<file path="src/rtl/sw_clock_core.sv">
// Stopwatch and time-of-day clock driven by a shared 10 ms tick divider.
// Both counters share the carry chain; the clock accepts per-field adjust buttons.
module sw_clock_core #(
    parameter int unsigned TICK_DIV = 1000000
) (
    input  logic       clk,
    input  logic       rst,
    input  logic       sw_mode,
    input  logic       btn_run,
    input  logic       btn_clear,
    input  logic       btn_sec,
    input  logic       btn_min,
    input  logic       btn_hour,
    output logic [6:0] sw_csec,
    output logic [5:0] sw_sec,
    output logic [5:0] sw_min,
    output logic [4:0] sw_hour,
    output logic [6:0] ck_csec,
    output logic [5:0] ck_sec,
    output logic [5:0] ck_min,
    output logic [4:0] ck_hour,
    output logic       sw_running
);
    localparam int unsigned DIV_W = (TICK_DIV > 1) ? $clog2(TICK_DIV) : 1;
    localparam logic [DIV_W-1:0] DIV_LAST = DIV_W'(TICK_DIV - 1);

    typedef enum logic [1:0] {STOP, RUN, CLEAR} sw_state_t;

    typedef struct packed {
        logic [4:0] hour;
        logic [5:0] min;
        logic [5:0] sec;
        logic [6:0] csec;
    } hms_t;

    function automatic hms_t advance(input hms_t t);
        hms_t n;
        n = t;
        if (t.csec == 7'd99) begin
            n.csec = '0;
            if (t.sec == 6'd59) begin
                n.sec = '0;
                if (t.min == 6'd59) begin
                    n.min  = '0;
                    n.hour = (t.hour == 5'd23) ? '0 : t.hour + 5'd1;
                end else begin
                    n.min = t.min + 6'd1;
                end
            end else begin
                n.sec = t.sec + 6'd1;
            end
        end else begin
            n.csec = t.csec + 7'd1;
        end
        return n;
    endfunction

    logic [DIV_W-1:0] div;
    logic             tick;
    logic             armed;
    logic [4:0]       btn_now;
    logic [4:0]       btn_hist;
    logic [4:0]       rise;
    logic             ev_run, ev_clear, ev_sec, ev_min, ev_hour;
    sw_state_t        state;
    hms_t             sw_t;
    hms_t             ck_t;

    assign tick    = (div == DIV_LAST);
    assign btn_now = {btn_hour, btn_min, btn_sec, btn_clear, btn_run};
    // History is cleared by reset, so the first cycle after release only
    // captures levels; a button held through reset cannot fire an event.
    assign rise    = armed ? (btn_now & ~btn_hist) : '0;

    assign ev_run   = rise[0] & ~sw_mode;
    assign ev_clear = rise[1] & ~sw_mode;
    assign ev_sec   = rise[2] &  sw_mode;
    assign ev_min   = rise[3] &  sw_mode;
    assign ev_hour  = rise[4] &  sw_mode;

    always_ff @(posedge clk) begin
        if (!rst) begin
            div        <= '0;
            armed      <= 1'b0;
            btn_hist   <= '0;
            state      <= STOP;
            sw_running <= 1'b0;
            sw_t       <= '0;
            ck_t       <= '0;
        end else begin
            div      <= tick ? '0 : div + 1'b1;
            armed    <= 1'b1;
            btn_hist <= btn_now;

            case (state)
                STOP: begin
                    if (ev_run) begin
                        state      <= RUN;
                        sw_running <= 1'b1;
                    end else if (ev_clear) begin
                        state <= CLEAR;
                    end
                end
                RUN: begin
                    if (ev_run) begin
                        state      <= STOP;
                        sw_running <= 1'b0;
                    end
                end
                default: begin
                    state      <= STOP;
                    sw_running <= 1'b0;
                end
            endcase

            if (state == CLEAR)
                sw_t <= '0;
            else if (state == RUN && tick)
                sw_t <= advance(sw_t);

            // An adjust takes the cycle; a coincident tick is lost for the clock.
            if (ev_hour)
                ck_t.hour <= (ck_t.hour == 5'd23) ? '0 : ck_t.hour + 5'd1;
            else if (ev_min)
                ck_t.min <= (ck_t.min == 6'd59) ? '0 : ck_t.min + 6'd1;
            else if (ev_sec)
                ck_t.sec <= (ck_t.sec == 6'd59) ? '0 : ck_t.sec + 6'd1;
            else if (tick)
                ck_t <= advance(ck_t);
        end
    end

    assign sw_csec = sw_t.csec;
    assign sw_sec  = sw_t.sec;
    assign sw_min  = sw_t.min;
    assign sw_hour = sw_t.hour;
    assign ck_csec = ck_t.csec;
    assign ck_sec  = ck_t.sec;
    assign ck_min  = ck_t.min;
    assign ck_hour = ck_t.hour;
endmodule

</file>
<file path="config.mk">
export PLATFORM = ihp-sg13g2
export DESIGN_NAME = sw_clock_core
export DESIGN_NICKNAME = d
export VERILOG_FILES = /design/src/rtl/sw_clock_core.sv
export SDC_FILE = /design/constraint.sdc
export NUM_CORES = 1
export LEC_CHECK = 0
export BUFFER_PORTS_ARGS = -buffer_cell sg13g2_buf_2
export CAP_MARGIN = 20
export CORE_ASPECT_RATIO = 1.1
export CORE_MARGIN = 20
export CORE_UTILIZATION = 58
export CTS_CLUSTER_DIAMETER = 60
export CTS_CLUSTER_SIZE = 7
export DETAILED_ROUTE_END_ITERATION = 12
export PLACE_DENSITY_LB_ADDON = 0.3
export SKIP_CTS_REPAIR_TIMING = 1
export SYNTH_ARGS = -nofsm -noshare
export SYNTH_HDL_FRONTEND = slang
export SYNTH_SLANG_ARGS = --single-unit
</file>
<file path="constraint.sdc">
create_clock -name clk -period 1.9 [get_ports clk]
set_input_delay 0.38 -clock clk [delete_from_list [all_inputs] [get_ports clk]]
set_output_delay 0.38 -clock clk [all_outputs]
set_load 0.005 [all_outputs]
</file>
==> results of run 1 <==
-- per-stage QoR --
step,hold WS (ns),instance area [µm²],std cells,total power [W]
4_1_cts,0.199,8760,590,0.00336
2_1_floorplan,0.279,8050,528,0.00229
5_1_grt,0.188,8760,590,0.00344
6_report,0.212,8760,590,0.00334
3_5_place_dp,0.306,8360,570,0.00232
3_3_place_gp,0.296,8360,570,0.00231
-- report_power, final --
group          internal (W)  switching [W]  total (W)
sequential          0.00221     0.00000792    0.00222
combinational     0.0000234      0.0000551  0.0000785
clock              0.000637       0.000404    0.00104
-- worst max-delay path: stages, from the launching register on --
cell      delay, ns
dfrbpq_1       0.23
and4_1         0.23
and2_1         0.14
buf_1          0.15
nand4_1        0.18
o21ai_1        0.35
nand2_1        0.13
mux2_1         0.15
-- how the worst max path moves through the flow --
stage | slack [ns] | start | to | cells past startpoint
global placement | 0.32 | div[0] | ck_hour[2] | 7
CTS | 0.23 | div[0] | ck_hour[2] | 7
detailed placement | 0.24 | div[0] | ck_hour[2] | 7
finish | 0.22 | div[0] | ck_hour[2] | 7
floorplan | 0.49 | div[1] | sw_min[4] | 10
global route | 0.06 | div[0] | ck_hour[2] | 7
-- synthesized netlist by cell type, types with 12 or more instances --
library cell	count	area, µm²
a21oi_1	36	327
and2_1	26	236
buf_1	17	123
dfrbpq_1	77	3770
inv_1	17	92.5
nand2_1	33	240
nand3_1	24	218
nand4_1	21	229
nor2_1	49	356
nor2b_1	12	109
o21ai_1	26	236
xnor2_1	16	232
xor2_1	18	261
-- cell families (layout without fill, tap and decap cells) --
family | count (synthesis) | count (layout) | synth area share, %
compound gates | 67 | 67 | 8.35
xor+xnor | 34 | 34 | 6.58
buf+inv | 48 | 110 | 5.61
flops | 77 | 77 | 50.3
mux | 6 | 6 | 1.45
other cells | 1 | 77 | 0.0968
simple gates | 219 | 219 | 27.6
-- sequential cells by signal, summed over array words and instances, names as in the netlist --
register and count:
div 20, ck_csec 7, sw_csec 7, ck_min 6
ck_sec 6, sw_min 6, sw_sec 6, btn_hist 5
ck_hour 5, sw_hour 5, state 2, armed 1
sw_running 1
-- routing by layer --
layer | vias up | routed length (µm) | share of wire [%] | global-route usage, %
Metal5 | - | 29 | 0.23 | 0
Metal2 | 1438 | 6940 | 55 | 19.7
Metal1 | 1798 | - | - | -
Metal3 | 121 | 5200 | 41 | 10.7
Metal4 | 5 | 532 | 4.2 | 0.153
-- area by class of cell --
type                       instances  area, µm²  share of cell area (%)
clock inverter                     3       16.3                   0.186
clock buffer                      17        392                    4.47
tie                               77        559                    6.38
sequential                        77       3770                    43.0
timing repair buffer              73        631                    7.20
multi-input combinational        326       3300                    37.7
inverter                          17       92.5                    1.06
==> results.cfg, run 1 <==
[synthesis]
ys_types = 30
synth_seq_cells = 77
ys.flop_type = dfrbpq_1
ys_seq_area_share_pct = 50.3
yosysWarningCount = 1
syn_avg_cell_area_um2 = 16.6
synth_area_mm2 = 0.00750
synthCells = 452

[hold_path]
min_path_cells = 2
holdCritStartpoint = btn_min
holdPathEnd = btn_hist[3]
min_path_type = input pin to flop

[global_route]
overflow = 0
grt_pass1_vias = 3323
grt_max_degree = 17
grt_pass1_wl_um = 20500
grt_use_total_pct = 7.40
antenna_found_initial = 0

[power]
powerDensity_mw_per_mm2 = 381
p_leak_nw = 259
irDropWorstVdd_uv = 9780

[die]
boundaryPins = 57
die_area_mm2 = 0.0236
rows = 30
start_util_pct = 61.2
die_w_um = 148
coreArea_mm2 = 0.0122
die_h_um = 159
tap_cells = 0

[drt]
drt_pass1_iterations = 4
post_drt_wl_per_cell_um = 21.5
wirelength_um = 12700
drc = 0
drt_iter0_markers = 177
num_vias = 3362
ant_nets = 0
via_per_inst = 5.70

[timing]
rsz0062_at_grt = false
finalHoldViolations = 0
slew_headroom_pct = 85.5
clock.fmax_ghz = 0.597
slew_violations = 0
fin_crit_ns = 1.68
setup_viol = 0
drv_fanout = 1
worst_pin_slew_ns = 0.363
finalSetupTns_ns = 0
fin_skew_ns = 0.00401
fin_ws_ns = 0.224
fin_crit_sh_pct = 88.2

[clock_network]
clkLatencyLatePin_ns = 0.32
cts_buffers = 17
clkSinkCount = 77
root_buffer = buf_4
tritoncts = done
htree_levels = 4
clockBufferDepth = 2
path_clk_slew_ns = 0.03

[critical_path]
end_kind = flop
r2r_cells = 7
cp.arrival_ns = 1.88
startpoint_type = flop
crit_type = flop to flop
worstPathRequired_ns = 2.11
reg2reg_from = div[0]
reg2reg_slack_ns = 0.22
worstReg2RegEnd = ck_hour[2]
critPathMaxFanout = 7

[final_layout]
syn2layout_area_growth_pct = 16.8
final_cell_mix = dfrbpq_1 (77), tiehi (77), buf_2 (56)
insertedDiodeCount = 0
post-route-util_pct = 71.6
nets = 597
drive_above_1_share_pct = 13.4
fillers = 583

[placement]
portBuffers = 56
hpwlAfterDp_um = 10100
gp_congestion = 0.498
pre_cts_slack_ns = 0.243

[run_status]
violations = fanout limit
status = complete, but fails checks

[run]
maxCapViolations = 0
Power figures use the tool's default switching activity.
==> run 2, diff against run 1 <==
--- a/config.mk
+++ b/config.mk
@@ -14,7 +14,9 @@
 export CTS_CLUSTER_SIZE = 7
 export DETAILED_ROUTE_END_ITERATION = 12
 export PLACE_DENSITY_LB_ADDON = 0.3
+export RECOVER_POWER = 100
 export SKIP_CTS_REPAIR_TIMING = 1
+export SLEW_MARGIN = 20
 export SYNTH_ARGS = -nofsm -noshare
 export SYNTH_HDL_FRONTEND = slang
 export SYNTH_SLANG_ARGS = --single-unit
==> results.cfg, run 2 (synthesized netlist as in run 1, its figures left out) <==
[final_layout]
syn2layout_area_growth_pct = 15.5
drive_above_1_share_pct = 4.75
max_flop_register = div
insertedDiodeCount = 0
largest_reg_flops = 20
nets = 597
final_cell_mix = dfrbpq_1 (77), tiehi (77), buf_1 (67)
fillers = 605
post-route-util_pct = 70.7

[timing]
clock.fmax_ghz = 0.597
finalHoldViolations = 0
fin_crit_sh_pct = 88.2
slew_violations = 0
slew_headroom_pct = 85.5
setup_viol = 0
finalSetupTns_ns = 0
drv_fanout = 1
rsz0062_at_grt = false
worst_pin_slew_ns = 0.364
fin_crit_ns = 1.68
fin_skew_ns = 0.00392

[drt]
wl_metal3_um = 5250
wl_metal4_um = 612
drc = 0
wirelength_um = 12700
drt_pass1_iterations = 4
wl_metal2_um = 6800
ant_nets = 0
via_per_inst = 5.73
num_vias = 3378
drt_iter0_markers = 170
post_drt_wl_per_cell_um = 21.5

[critical_path]
slowest_delay_ns = 0.36
crit_type = flop to flop
cp_cell_sequence = and4_1, and2_1, buf_1, nand4_1, o21ai_1, nand2_1, mux2_1
cp.arrival_ns = 1.89
worstPathRequired_ns = 2.11
startpoint = div[0]
end_kind = flop
reg2reg_from = div[0]
critPathMaxFanout = 7
startpoint_type = flop
cp_slowest_cell = o21ai_1

[run_status]
violations = fanout limit
status = complete, but fails checks

[clock_network]
root_buffer = buf_4
htree_levels = 4
tritoncts = done
clkLatencyLatePin_ns = 0.33
path_clk_slew_ns = 0.03
cts_buffers = 17
clkSinkCount = 77
clockBufferDepth = 2

[global_route]
grt_pass1_vias = 3323
grt_use_total_pct = 7.40
grt_max_degree = 17
antenna_found_initial = 0
grt_pass1_wl_um = 20500
overflow = 0

[power]
power.total_w = 0.00334
powerDensity_mw_per_mm2 = 386
irDropWorstVdd_uv = 8120
p_leak_nw = 258

[hold_path]
min_path_type = input pin to flop
holdCritStartpoint = btn_min

[die]
tap_cells = 0
die_w_um = 148
die_area_mm2 = 0.0236
boundaryPins = 57
rows = 30
coreArea_mm2 = 0.0122
die_h_um = 159
start_util_pct = 61.2

[placement]
hpwlAfterDp_um = 10100
portBuffers = 56
gp_congestion = 0.498

[run]
maxCapViolations = 0
run 2: cell types whose count changed in the layout (fill, tap and decap cells not counted):
cell	delta
buf_1	+50
buf_2	-50
nor4_1	+1
nor4_2	-1
run 2: final timing paths:
kind | cells after the start | slack (ns) | to
worst max-delay path | 7 | 0.22 | ck_hour[2]
worst min-delay path | 2 | 0.21 | btn_hist[3]
worst max register to register | 7 | 0.22 | ck_hour[2]
worst min register to register | 2 | 0.31 | sw_running
run 2: metal layers:
layer	GRT usage, %	vias up	share of wire, %
Metal3	10.7	115	41
Metal2	19.7	1461	54
Metal4	0.153	4	4.8
Metal1	-	1798	-
Metal5	0	-	0.18
run 2: critical path, delay by kind of cell (launching register included):
family	cells	cell delay, ns
AND/OR/NAND/NOR	4	0.68
AO/OA/AOI/OAI	1	0.36
flip-flops	1	0.23
buffers and inverters	1	0.15
multiplexers	1	0.15
run 2: where the power goes:
group	total [W]	internal, W	switching (W)
registers	0.00222	0.00221	0.00000782
logic	0.0000774	0.0000223	0.0000550
clock network	0.00104	0.000638	0.000407
total	0.00334	0.00287	0.000470
run 2: per-stage QoR:
step | std cells | setup WS [ns] | hold slack [ns] | instance area (µm²)
after floorplan | 528 | 0.486 | 0.279 | 8050
after global placement | 570 | 0.320 | 0.296 | 8360
final | 590 | 0.225 | 0.209 | 8660
after detailed placement | 570 | 0.243 | 0.306 | 8360
after global routing | 590 | 0.0573 | 0.188 | 8660
after CTS | 590 | 0.226 | 0.199 | 8760
run 2: final cells by class:
class / instances / area (µm²) / area share [%]
Clock buffer: 17 / 392 / 4.52
Clock inverter: 3 / 16.3 / 0.189
Sequential cell: 77 / 3770 / 43.5
Multi-Input combinational cell: 326 / 3290 / 38.0
Tie cell: 77 / 559 / 6.45
Inverter: 17 / 92.5 / 1.07
Timing Repair Buffer: 73 / 541 / 6.24
==> run 3, diff against run 2 <==
--- a/config.mk
+++ b/config.mk
@@ -13,7 +13,7 @@
 export CTS_CLUSTER_DIAMETER = 60
 export CTS_CLUSTER_SIZE = 7
 export DETAILED_ROUTE_END_ITERATION = 12
-export PLACE_DENSITY_LB_ADDON = 0.3
+export PLACE_DENSITY = 0.79
 export RECOVER_POWER = 100
 export SKIP_CTS_REPAIR_TIMING = 1
 export SLEW_MARGIN = 20
==> results.cfg, run 3 (synthesized netlist as in run 1, its figures left out) <==
[drt]
drt_pass1_iterations = 4
ant_nets = 0
drt_iter0_markers = 165
post_drt_wl_per_cell_um = 20.3
drc = 0
wirelength_um = 12000
num_vias = 3275
via_per_inst = 5.54

[critical_path]
cp_slowest_cell = nor4_1
critPathMaxFanout = 6
cp.arrival_ns = 1.88
worstPathRequired_ns = 2.11
startpoint_type = flop
cp_cell_sequence = nand2b_1, nor4_2, nand4_1, nor4_1, mux2_1, nor2b_1
slowest_delay_ns = 0.35
crit_type = flop to flop
end_kind = flop
reg2reg_slack_ns = 0.23

[timing]
fin_crit_ns = 1.67
worst_pin_slew_ns = 0.407
fin_skew_ns = 0.00611
rsz0062_at_grt = false
finalSetupTns_ns = 0
fin_crit_sh_pct = 88.1
fin_ws_ns = 0.226
slew_headroom_pct = 83.8
clock.fmax_ghz = 0.597
finalHoldViolations = 0
slew_violations = 0
drv_fanout = 1
setup_viol = 0

[global_route]
overflow = 0
grt_pass1_wl_um = 19600
antenna_found_initial = 0
grt_pass1_vias = 3300
grt_use_total_pct = 7.11
grt_max_degree = 17

[final_layout]
fillers = 612
fin_cells = 591
final_cell_mix = dfrbpq_1 (77), tiehi (77), buf_1 (68)
insertedDiodeCount = 0
syn2layout_area_growth_pct = 15.6
nets = 598
largest_reg_flops = 20
drive_above_1_share_pct = 4.74
max_flop_register = div

[placement]
gp_congestion = 0.484
place_inst = 571
portBuffers = 56
hpwlAfterDp_um = 9440
pre_cts_slack_ns = 0.262

[power]
powerDensity_mw_per_mm2 = 384
power.total_w = 0.00333
p_leak_nw = 256
irDropWorstVdd_uv = 4730

[clock_network]
clockBufferDepth = 2
clkSinkCount = 77
tritoncts = done
root_buffer = buf_4
path_clk_slew_ns = 0.03
cts_buffers = 17
clkLatencyLatePin_ns = 0.33
htree_levels = 4

[die]
boundaryPins = 57
start_util_pct = 61.2
die_h_um = 159
rows = 30
die_w_um = 148
die_area_mm2 = 0.0236
tap_cells = 0
coreArea_mm2 = 0.0122

[run_status]
violations = fanout limit
status = complete, but fails checks

[hold_path]
min_path_type = input pin to flop

[run]
maxCapViolations = 0
[run 3: report_power, final]
group	total, W	switching, W	internal, W
Combinational	0.0000772	0.0000545	0.0000226
Clock	0.00104	0.000399	0.000637
Sequential	0.00222	0.00000777	0.00221
Total	0.00333	0.000461	0.00287
[run 3: per-layer routing]
layer / routed length, µm / track usage (%) / part of all wire (%) / up-vias
Metal5: 0 / 0 / 0 / -
Metal4: 237 / 0 / 2.0 / 0
Metal3: 5180 / 11.0 / 43 / 47
Metal2: 6570 / 18.2 / 55 / 1428
Metal1: - / - / - / 1800
[run 3: worst max-delay path, delay by kind of cell, from the launching register on]
kind | cells | cell delay (ns)
flops | 1 | 0.22
mux | 1 | 0.23
simple gates | 5 | 1.11
[run 3: cell type report]
cell class	count	area, µm²	area share [%]
clock inverter	3	16.3	0.188
multi-input combinational	326	3290	37.9
sequential	77	3770	43.5
tie	77	559	6.45
inverter	17	92.5	1.07
timing repair buffer	74	548	6.32
clock buffer	17	392	4.52
[run 3: path summary, 6_finish.rpt]
| path | startpoint | end | cells past startpoint |
|---|---|---|---|
| worst max-delay path | div[9] | sw_hour[3] | 6 |
| worst min-delay path | btn_min | btn_hist[3] | 2 |
| worst max register to register | div[9] | sw_hour[3] | 6 |
| worst min register to register | sw_running | sw_running | 2 |
[run 3: through the flow]
step                      utilization [%]  hold slack, ns  cell area (µm²)
after floorplan                         -           0.279             8050
after global placement               68.3           0.293             8360
after detailed placement             68.3           0.305             8360
after CTS                            71.6           0.194             8770
after global routing                 70.8           0.181             8670
final                                70.8           0.208             8670
